`src/rtl/rfid_pkg.sv`:
```
// Shared types and sizing helpers for the RFID access controller.
package rfid_pkg;

  typedef enum logic [2:0] {
    S_IDLE,
    S_RECV,
    S_CHECK,
    S_UNLOCK,
    S_REJECT,
    S_LOCKOUT
  } state_t;

  localparam int TOKEN_W = 64;
  localparam int BYTES_PER_TOKEN = 8;

  function automatic int cnt_w(input longint unsigned v);
    return (v < 1) ? 1 : $clog2(v + 1);
  endfunction

endpackage

```
`src/rtl/rfid_bus_sync.sv`:
```
// ESP32 bus synchronisers: byte strobe edge detect, data capture
// and frame-start latch into the CLOCK_50 domain.
module rfid_bus_sync (
  input  logic       CLOCK_50,
  input  logic       reset,
  input  logic [7:0] bus_data,
  input  logic       bus_clk,
  input  logic       bus_latch,
  output logic       byte_stb,
  output logic [7:0] byte_q,
  output logic       latch_s
);

  logic [2:0] clk_sr;
  logic [1:0] lat_sr;
  logic       rise;

  assign rise    = clk_sr[1] & ~clk_sr[2];
  assign latch_s = lat_sr[1];

  // bus_data is held stable while bus_clk is high, so no sync needed
  always_ff @(posedge CLOCK_50) begin
    if (reset) begin
      clk_sr   <= '0;
      lat_sr   <= '0;
      byte_stb <= 1'b0;
      byte_q   <= '0;
    end else begin
      clk_sr   <= {clk_sr[1:0], bus_clk};
      lat_sr   <= {lat_sr[0], bus_latch};
      byte_stb <= rise;
      if (rise) byte_q <= bus_data;
    end
  end

endmodule

```
`src/rtl/rfid_access_ctrl.sv`:
```
// RFID token receiver with replay history, unlock pulse sequencing,
// frame timeout and replay lockout.
module rfid_access_ctrl
  import rfid_pkg::*;
#(
  parameter int HIST_DEPTH     = 4,
  parameter int UNLOCK_CYCLES  = 50000000,
  parameter int BYTE_TIMEOUT   = 500000,
  parameter int LOCKOUT_THRESH = 3,
  parameter int LOCKOUT_CYCLES = 250000000
) (
  input  logic       CLOCK_50,
  input  logic       reset,
  input  logic [7:0] bus_data,
  input  logic       bus_clk,
  input  logic       bus_latch,
  output logic       unlock_out,
  output logic       replay_out,
  output logic       lockout_out,
  output logic       error_out
);

  localparam int T_UL = (UNLOCK_CYCLES > BYTE_TIMEOUT)
                      ? UNLOCK_CYCLES : BYTE_TIMEOUT;
  localparam int TMAX = (LOCKOUT_CYCLES > T_UL)
                      ? LOCKOUT_CYCLES : T_UL;
  localparam int TW = cnt_w(TMAX);
  localparam int IW = $clog2(HIST_DEPTH);
  localparam int RW = cnt_w(LOCKOUT_THRESH);

  logic               byte_stb;
  logic [7:0]         byte_q;
  logic               latch_s;

  state_t             state_q, state_n;
  logic [TOKEN_W-1:0] tok_q, tok_n;
  logic [3:0]         bcnt_q, bcnt_n;
  logic [TW-1:0]      tmr_q, tmr_n;
  logic [IW-1:0]      idx_q, idx_n;
  logic [IW-1:0]      wptr_q, wptr_n;
  logic               match_q, match_n;
  logic [RW-1:0]      rcnt_q, rcnt_n;
  logic [HIST_DEPTH-1:0] hval_q, hval_n;
  logic [TOKEN_W-1:0] hist [HIST_DEPTH];
  logic               hwe;
  logic               hit;
  logic               err_n;

  rfid_bus_sync u_sync (
    .CLOCK_50 (CLOCK_50),
    .reset    (reset),
    .bus_data (bus_data),
    .bus_clk  (bus_clk),
    .bus_latch(bus_latch),
    .byte_stb (byte_stb),
    .byte_q   (byte_q),
    .latch_s  (latch_s)
  );

  assign hit = hval_q[idx_q] && (hist[idx_q] == tok_q);

  always_comb begin
    state_n = state_q;
    tok_n   = tok_q;
    bcnt_n  = bcnt_q;
    tmr_n   = tmr_q;
    idx_n   = idx_q;
    wptr_n  = wptr_q;
    match_n = match_q;
    rcnt_n  = rcnt_q;
    hval_n  = hval_q;
    hwe     = 1'b0;
    err_n   = 1'b0;
    unique case (state_q)
      S_IDLE: begin
        if (latch_s) begin
          tok_n  = '0;
          bcnt_n = '0;
        end else if (byte_stb) begin
          tok_n   = {tok_q[TOKEN_W-9:0], byte_q};
          bcnt_n  = 4'd1;
          tmr_n   = TW'(BYTE_TIMEOUT - 1);
          state_n = S_RECV;
        end
      end
      S_RECV: begin
        if (latch_s) begin
          tok_n   = '0;
          bcnt_n  = '0;
          state_n = S_IDLE;
        end else if (byte_stb) begin
          tok_n  = {tok_q[TOKEN_W-9:0], byte_q};
          bcnt_n = bcnt_q + 4'd1;
          tmr_n  = TW'(BYTE_TIMEOUT - 1);
          if (bcnt_q == 4'(BYTES_PER_TOKEN - 1)) begin
            idx_n   = '0;
            match_n = 1'b0;
            state_n = S_CHECK;
          end
        end else if (tmr_q == '0) begin
          err_n   = 1'b1;
          tok_n   = '0;
          bcnt_n  = '0;
          state_n = S_IDLE;
        end else begin
          tmr_n = tmr_q - 1'b1;
        end
      end
      S_CHECK: begin
        match_n = match_q | hit;
        idx_n   = idx_q + 1'b1;
        if (idx_q == IW'(HIST_DEPTH - 1)) begin
          bcnt_n = '0;
          if (match_q | hit) begin
            state_n = S_REJECT;
          end else begin
            hwe            = 1'b1;
            hval_n[wptr_q] = 1'b1;
            wptr_n         = wptr_q + 1'b1;
            rcnt_n         = '0;
            tmr_n          = TW'(UNLOCK_CYCLES - 1);
            state_n        = S_UNLOCK;
          end
        end
      end
      S_UNLOCK, S_LOCKOUT: begin
        if (tmr_q == '0) state_n = S_IDLE;
        else tmr_n = tmr_q - 1'b1;
      end
      S_REJECT: begin
        if (rcnt_q + 1'b1 == RW'(LOCKOUT_THRESH)) begin
          rcnt_n  = '0;
          tmr_n   = TW'(LOCKOUT_CYCLES - 1);
          state_n = S_LOCKOUT;
        end else begin
          rcnt_n  = rcnt_q + 1'b1;
          state_n = S_IDLE;
        end
      end
      default: state_n = S_IDLE;
    endcase
    // Bytes arriving while busy are discarded and flagged
    if (byte_stb && state_q != S_IDLE && state_q != S_RECV)
      err_n = 1'b1;
  end

  always_ff @(posedge CLOCK_50) begin
    if (reset) begin
      state_q     <= S_IDLE;
      tok_q       <= '0;
      bcnt_q      <= '0;
      tmr_q       <= '0;
      idx_q       <= '0;
      wptr_q      <= '0;
      match_q     <= 1'b0;
      rcnt_q      <= '0;
      hval_q      <= '0;
      unlock_out  <= 1'b0;
      replay_out  <= 1'b0;
      lockout_out <= 1'b0;
      error_out   <= 1'b0;
    end else begin
      state_q     <= state_n;
      tok_q       <= tok_n;
      bcnt_q      <= bcnt_n;
      tmr_q       <= tmr_n;
      idx_q       <= idx_n;
      wptr_q      <= wptr_n;
      match_q     <= match_n;
      rcnt_q      <= rcnt_n;
      hval_q      <= hval_n;
      unlock_out  <= (state_n == S_UNLOCK);
      replay_out  <= (state_n == S_REJECT);
      lockout_out <= (state_n == S_LOCKOUT);
      error_out   <= err_n;
    end
  end

  always_ff @(posedge CLOCK_50) begin
    if (hwe) hist[wptr_q] <= tok_q;
  end

endmodule

```
`config.mk`:
```
export PLATFORM = ihp-sg13g2
export DESIGN_NAME = rfid_access_ctrl
export DESIGN_NICKNAME = d
export VERILOG_FILES = /design/src/rtl/rfid_pkg.sv /design/src/rtl/rfid_bus_sync.sv /design/src/rtl/rfid_access_ctrl.sv
export SDC_FILE = /design/constraint.sdc
export NUM_CORES = 1
export LEC_CHECK = 0
export ABC_CLOCK_PERIOD_IN_PS = 3200
export BUFFER_PORTS_ARGS = -buffer_cell sg13g2_buf_4
export CORE_ASPECT_RATIO = 1.2
export CORE_MARGIN = 25
export CORE_UTILIZATION = 59
export CTS_BUF_LIST = sg13g2_buf_4 sg13g2_buf_8
export DETAILED_ROUTE_END_ITERATION = 7
export GPL_TIMING_DRIVEN = 0
export HOLD_SLACK_MARGIN = 0.03
export PLACE_DENSITY = 0.78
export SLEW_MARGIN = 10
export SYNTH_ARGS = -nofsm -noshare
export SYNTH_HDL_FRONTEND = slang
export SYNTH_SLANG_ARGS = --single-unit
```
`constraint.sdc`:
```
create_clock -name CLOCK_50 -period 3.2 [get_ports CLOCK_50]
set_input_delay 0.16 -clock CLOCK_50 [delete_from_list [all_inputs] [get_ports CLOCK_50]]
set_output_delay 0.16 -clock CLOCK_50 [all_outputs]
set_load 0.1 [all_outputs]
```
==> results of run 1 <==
-- path summary, 6_finish.rpt --
check | start | to | slack (ps) | cells after the start
worst max register to register | register | tmr_q[24] | 160 | 21
worst min register to register | u_sync.lat_sr[0] | u_sync.lat_sr[1] | 260 | 1
worst max-delay path | register | tmr_q[24] | 160 | 21
worst min-delay path | reset | tmr_q[0] | 190 | 3
-- repair_timing --
action | CTS | global route
hold endpoints to repair | 10 | 0
setup endpoints to repair | 298 | 208
setup buffers | 8 | 7
hold buffers | 10 | 0
pin swaps | 9 | 12
resized for setup | 84 | 22
-- power by group --
group | internal (W) | switching [W]
Clock | 0.00150 | 0.00122
Combinational | 0.000312 | 0.000436
Sequential | 0.00660 | 0.0000209
Total | 0.00841 | 0.00168
-- flip-flops by register name, summed over array words and instances (netlist names), 2 cells and up, named ones only --
| register | flops |
|---|---|
| bcnt_q | 4 |
| hist | 256 |
| hval_q | 4 |
| idx_q | 2 |
| rcnt_q | 2 |
| state_q | 3 |
| tmr_q | 28 |
| tok_q | 64 |
| u_sync.byte_q | 8 |
| u_sync.clk_sr | 3 |
| u_sync.lat_sr | 2 |
| wptr_q | 2 |
-- critical path: cells and delay by family (launching register included) --
kind | cells | cell delay (ps)
buffers and inverters | 13 | 1470
AND/OR/NAND/NOR | 6 | 930
AO/OA/AOI/OAI | 2 | 320
flip-flops | 1 | 190
-- per-layer routing --
metal	global-route usage, %	vias up	share of wire [%]
Metal1	-	7685	-
Metal2	30.8	7342	51
Metal3	16.5	783	38
Metal4	2.11	20	11
Metal5	0.0443	-	0.16
-- cells in the final DEF (no fill, tap or decap), drive strengths merged, types with 8 or more instances in the layout --
| master | n |
|---|---|
| or4 | 8 |
| inv | 60 |
| and2 | 18 |
| nand2b | 36 |
| and4 | 10 |
| or3 | 8 |
| dlygate4sd3 | 10 |
| buf | 420 |
| nand2 | 130 |
| nor4 | 32 |
| dfrbpq | 386 |
| a22oi | 14 |
| nor3 | 55 |
| nand4 | 35 |
| nor2b | 28 |
| o21ai | 44 |
| a21o | 26 |
| or2 | 26 |
| nor2 | 75 |
| xnor2 | 20 |
| nand3 | 104 |
| mux4 | 27 |
| a21oi | 113 |
| tiehi | 386 |
| a221oi | 21 |
| mux2 | 340 |
| and3 | 25 |
-- final cells by class --
| type | count | share of cell area (%) |
|---|---|---|
| flip-flops and latches | 386 | 43.1 |
| multi-input cells | 1204 | 34.7 |
| plain buffers | 209 | 7.62 |
| tie cells | 386 | 6.38 |
| repair buffers | 156 | 3.96 |
| clock buffers | 65 | 3.49 |
| inverters | 58 | 0.735 |
| clock inverters | 2 | 0.0413 |
-- logic make-up (layout without fill, tap and decap cells) --
logic type                count (synthesis)  in the layout  synth area share, %
muxes                                   367            367                 19.1
and+or+nand+nor                         594            594                 14.4
AOI/OAI and AO/OA                       218            218                 5.85
DFF                                     386            386                 50.1
xor gates and xnor gates                 25             25                0.961
other                                     1            386               0.0192
buffers and inverters                   267            490                 9.66
-- stage by stage --
step	setup slack, ps	instances	utilization [%]
2_1_floorplan	1160	2243	-
3_3_place_gp	480	2257	65.0
3_5_place_dp	-1730	2374	66.4
4_1_cts	0.868	2459	69.7
5_1_grt	12.3	2466	70.0
6_report	161	2466	70.0
==> results.tsv, run 1 <==
stage	metric	value	unit
global_routing	first-pass GRT wire length	125000	um
outcome	status	complete, no violations	
sta	worst-margin pin slew	470	ps
logic_synthesis	FF+latch count, synth	386	
logic_synthesis	most common cell in the synthesized netlist	dfrbpq_1	
logic_synthesis	Unique masters post-synth	38	
sta	Hold Fails Final Rpt	0	
cells_and_area	final instance area	43900	um^2
routing	TritonRoute pass-1 iters	8	
cts	TritonCTS clock tree	done	
floorplanning	cell row count	72	
routing	WL Metal3	32500	um
logic_synthesis	Seq/Total Area, Yosys	50.1	%
logic_synthesis	most frequent cells after synthesis	dfrbpq_1, mux2_1, nand2_1	
cells_and_area	Register Area	18900	um^2
cts	Max Buffers Root-to-Sink	3	
sta	Tcrit/Tclk final	95.0	%
logic_synthesis	Primary FF master, synth	dfrbpq_1	
routing	routed wire length	84800	um
run	Max-cap violations	0	
routing	wl on Metal2	43300	um
logic_synthesis	Syn Inst Count	1858	
routing	via count	15830	
sta	min Tclk post-route	3040	ps
place	Final GP Congestion	0.568	
routing	Iteration-0 DRC Markers	1357	
worst_setup_path	maximum fanout along the worst path	8	
cells_and_area	layout overhead on the synthesized area	16.2	%
cts	Skew-Pair Late Insertion Delay	320	ps
worst_setup_path	nature of the critical path startpoint	register	
cts	CTS sink cnt	386	
cells_and_area	Diodes inserted	0	
cells_and_area	area of the multi-input gates	15200	um^2
routing	Final ANT Viol Nets	0	
cells_and_area	nets@finish	2471	
floorplanning	Die W	281	um
sta	RSZ-0062 raised after global routing	no	
floorplanning	core area	62700	um^2
logic_synthesis	top cell type's share of synthesized area	50.1	%
power	Lkg Pwr	1460	nW
worst_setup_path	CP most frequent cell	buf_4	
floorplanning	die area	91900	um^2
worst_setup_path	CP Cell Sequence	buf_8 -> buf_16 -> buf_8 -> buf_16 -> buf_8 -> buf_16 -> buf_4 -> buf_4 -> nor2_1 -> o21ai_1 -> buf_1 -> and4_1 -> nand4_1 -> nor4_1 -> nand4_1 -> buf_4 -> buf_2 -> buf_4 -> buf_2 -> nand3_1 -> a21o_1	
sta	worst hold margin	186	ps
worst_hold_path	Hold Crit Class	in2reg	
sta	Final setup violation count	0	
routing	post-DR wirelength/cell	34.4	um
power	Tot Pwr	0.0101	W
sta	setup TNS	0	ps
cts	CTS clk-pin slew, worst paths	30	ps
logic_synthesis	post-synth top area cell	dfrbpq_1	
floorplanning	Initial Util	60.2	%
sta	fmax	329	MHz
worst_setup_path	Slowest-stage cell, CP	nand4_1	
place	# port buffers	14	
worst_setup_path	kind of critical path	reg2reg	
logic_synthesis	Ys Warns	1	
floorplanning	I/O pins	16	
global_routing	antenna violations before repair	0	
routing	drt drc	0	
worst_setup_path	Worst EP arrival	3230	ps
cells_and_area	# fillers	2795	
worst_setup_path	CP required	3390	ps
worst_setup_path	CP endpoint kind	register	
global_routing	vias in the first global route	15868	
sta	slew margin rel.	81.3	%
logic_synthesis	Mapped Area	37800	um^2
logic_synthesis	top post-synthesis cells by area	dfrbpq_1, mux2_1, buf_16	
global_routing	largest net degree at the start of global routing	9	
floorplanning	die height	327	um
sta	max-fanout violation count	0	
cts	CTS buffer count	58	
routing	Vias/cell	6.42	
global_routing	gr usage total	11.9	%
cts	CTS Root Cell	buf_8	
cells_and_area	share of post-route cells with drive strength above 1	10.2	%
logic_synthesis	Avg Cell Area, Syn	20.3	um^2
power	Peak VDD IR	4.07	mV
floorplanning	n_taps	0	
place	area post-placement	41600	um^2
place	dpl hpwl	66600	um
routing	length of routed Metal4 wiring	8920	um
power	P per Cell Area	230	nW/um^2
cts	H-tree depth	3	
sta	Slew Viols, Final	0	
sta	clock skew	10.4	ps
worst_setup_path	CP peak stage delay	260	ps
global_routing	GR Overflow Total	0	
Note: power is estimated with default switching activity, not from simulation.
==> inputs of run 2 (changes only) <==
Settings changed: SYNTH_HIERARCHICAL set to 1.
==> run 2 against run 1 <==
  * Clock-buffer cell count is the same
  * Setup slack got worse by 98 ps
  * Via count shrank 6.4%
  * Synthesized area fell by 4.6%
  * Largest power group unchanged
  * Maximum frequency fell by 3.1%
  * Global-route usage down 0.68 points
  * Clock power about the same
  * Combinational power is 50% lower
  * Non-clock buffer count decreased by 9
  * Synthesized cell count down 6.5%
  * Critical endpoint is now hist[1][36]
==> results.tsv, run 2 <==
stage	metric	value	unit
logic_synthesis	most frequent cells after synthesis	dfrbpq_1, mux2_1, a21oi_1	
routing	drt drc	0	
floorplanning	I/O pins	16	
logic_synthesis	Syn Inst Count	1737	
place	Placed Instances	2248	
floorplanning	core area	60400	um^2
cells_and_area	final instance area	42800	um^2
outcome	status	complete, no violations	
global_routing	largest net degree at the start of global routing	9	
sta	worst-margin pin slew	457	ps
cts	CTS clk-pin slew, worst paths	30	ps
cells_and_area	most frequent cells in the layout	tiehi, dfrbpq_1, mux2_1	
cts	TritonCTS clock tree	done	
logic_synthesis	top cell type's share of synthesized area	52.5	%
routing	WL Metal3	31500	um
logic_synthesis	Unique masters post-synth	37	
floorplanning	n_taps	0	
place	dpl hpwl	59400	um
logic_synthesis	most common cell in the synthesized netlist	dfrbpq_1	
cells_and_area	layout overhead on the synthesized area	18.6	%
cts	CTS sink cnt	386	
cts	Max Buffers Root-to-Sink	3	
sta	slew margin rel.	81.8	%
routing	routed wire length	77400	um
power	Lkg Pwr	1400	nW
worst_setup_path	Crit Reg-Reg Endpoint	hist[1][36]	
floorplanning	Die W	276	um
worst_hold_path	hold path cells	3	
run	Max-cap violations	0	
cts	CTS Root Cell	buf_8	
logic_synthesis	top post-synthesis cells by area	dfrbpq_1, mux2_1, mux4_1	
cells_and_area	share of post-route cells with drive strength above 1	9.76	%
logic_synthesis	Ys Warns	4	
routing	length of routed Metal4 wiring	5480	um
cells_and_area	Regs by FF count	hist: 256 flops, tok_q: 64 flops, tmr_q: 28 flops	
sta	Hold Fails Final Rpt	0	
floorplanning	die height	321	um
place	# port buffers	15	
sta	min Tclk post-route	3140	ps
floorplanning	cell row count	71	
sta	Slew Viols, Final	0	
sta	worst hold margin	79.8	ps
worst_hold_path	Hold Path Sink	u_sync/clk_sr[2]	
place	Setup WS pre-CTS	-1950	ps
power	P per Cell Area	227	nW/um^2
global_routing	vias in the first global route	14640	
routing	Final ANT Viol Nets	0	
worst_setup_path	FF-to-FF setup slack	60	ps
worst_setup_path	Worst EP arrival	3330	ps
worst_setup_path	R2R depth	19	
routing	via count	14823	
routing	Vias/cell	6.32	
cts	H-tree depth	3	
power	Tot Pwr	0.00970	W
sta	final worst slack	63.3	ps
worst_setup_path	maximum fanout along the worst path	8	
sta	RSZ-0062 raised after global routing	yes	
floorplanning	die area	88400	um^2
routing	post-DR wirelength/cell	33.0	um
sta	fmax	319	MHz
global_routing	gr usage total	11.2	%
logic_synthesis	Seq/Total Area, Yosys	52.5	%
cells_and_area	commonest non-fill, non-tap cell in the layout	tiehi	
sta	Final setup violation count	0	
worst_setup_path	kind of critical path	reg2reg	
floorplanning	Initial Util	59.7	%
cells_and_area	nets@finish	2353	
logic_synthesis	Mapped Area	36100	um^2
cells_and_area	Biggest register	hist	
cells_and_area	max FFs per register	256	
cts	CTS buffer count	58	
routing	wl on Metal2	40300	um
power	Peak VDD IR	3.55	mV
global_routing	first-pass GRT wire length	113000	um
routing	Iteration-0 DRC Markers	1069	
logic_synthesis	post-synth top area cell	dfrbpq_1	
sta	max-fanout violation count	0	
place	Final GP Congestion	0.519	
worst_setup_path	nature of the critical path startpoint	register	
sta	clock skew	18.1	ps
logic_synthesis	Avg Cell Area, Syn	20.8	um^2
cts	Skew-Pair Late Insertion Delay	310	ps
routing	TritonRoute pass-1 iters	5	
cells_and_area	Diodes inserted	0	
sta	Tcrit/Tclk final	98.0	%
place	area post-placement	39900	um^2
global_routing	GR Overflow Total	0	
global_routing	antenna violations before repair	0	
worst_hold_path	hold path start	reset	
worst_setup_path	CP endpoint kind	register	
cells_and_area	non-filler cells, final	2347	
worst_hold_path	Hold Crit Class	in2reg	
worst_setup_path	CP required	3390	ps
logic_synthesis	Primary FF master, synth	dfrbpq_1	
logic_synthesis	FF+latch count, synth	386	
==> run 2: worst max-delay path by stage <==
stage,startpoint,depth (start not counted),slack (ps),to
floorplan,register,16,1040,hist[0][15]
global placement,register,17,90,hist[1][15]
finish,register,19,60,hist[1][36]
global route,register,19,-60,hist[1][47]
CTS,register,23,0.5,tmr_q[14]
detailed placement,register,24,-1950,hist[1][52]
==> run 2: where the power goes <==
part | switching, W | total (W) | internal, W
clock | 0.00123 | 0.00273 | 0.00150
sequential | 0.0000150 | 0.00660 | 0.00658
combinational | 0.000250 | 0.000377 | 0.000126
total | 0.00149 | 0.00970 | 0.00821
==> run 2: what timing repair did <==
item	4_1_cts	5_1_grt
gates resized for setup	100	41
setup endpoints to repair	298	233
setup buffers	9	33
pin swaps	12	15
hold buffers	2	0
endpoints found under the hold margin	2	0
==> run 2: critical path, cell delays in order, from the launching register on <==
cell	delay (ps)
dfrbpq_2	250
buf_16	110
buf_16	70
buf_16	60
buf_16	70
mux4_1	130
xnor2_1	310
nand4_1	430
nor4_2	200
nand4_1	150
nor4_2	240
and3_2	220
buf_8	90
buf_16	60
or4_2	110
buf_16	90
buf_16	80
buf_16	80
buf_16	70
mux2_1	160
==> run 2: stage by stage <==
step | TNS, ps | util (%)
after global routing | -3010 | 70.8
after global placement | 0 | 64.6
after detailed placement | -410480 | 66.0
after CTS | 0 | 69.5
after floorplan | 0 | -
final | 0 | 70.8
==> run 2: logic make-up after synthesis <==
family	count (synthesis)	share of synthesized area (%)
buffers and inverters	258	8.21
XOR/XNOR	40	1.61
multiplexers	365	20.2
AO/OA/AOI/OAI	223	6.10
AND/OR/NAND/NOR	463	11.4
other	2	0.0403
flip-flops	386	52.5
==> run 2: cell type report <==
class	count	area, um^2
clock inverter	1	18.1
timing repair buffer	165	2440
clock buffer	65	1530
buffer	191	2550
multi-input combinational	1091	14200
inverter	62	339
fill	2595	17600
sequential	386	18900
tie	386	2800
==> run 2: metal layers <==
layer | part of all wire, % | vias to the layer above | global-route usage, %
Metal1 | - | 7218 | -
Metal2 | 52 | 6957 | 29.5
Metal3 | 41 | 632 | 16.4
Metal4 | 7.1 | 16 | 0.533
Metal5 | 0.11 | - | 0
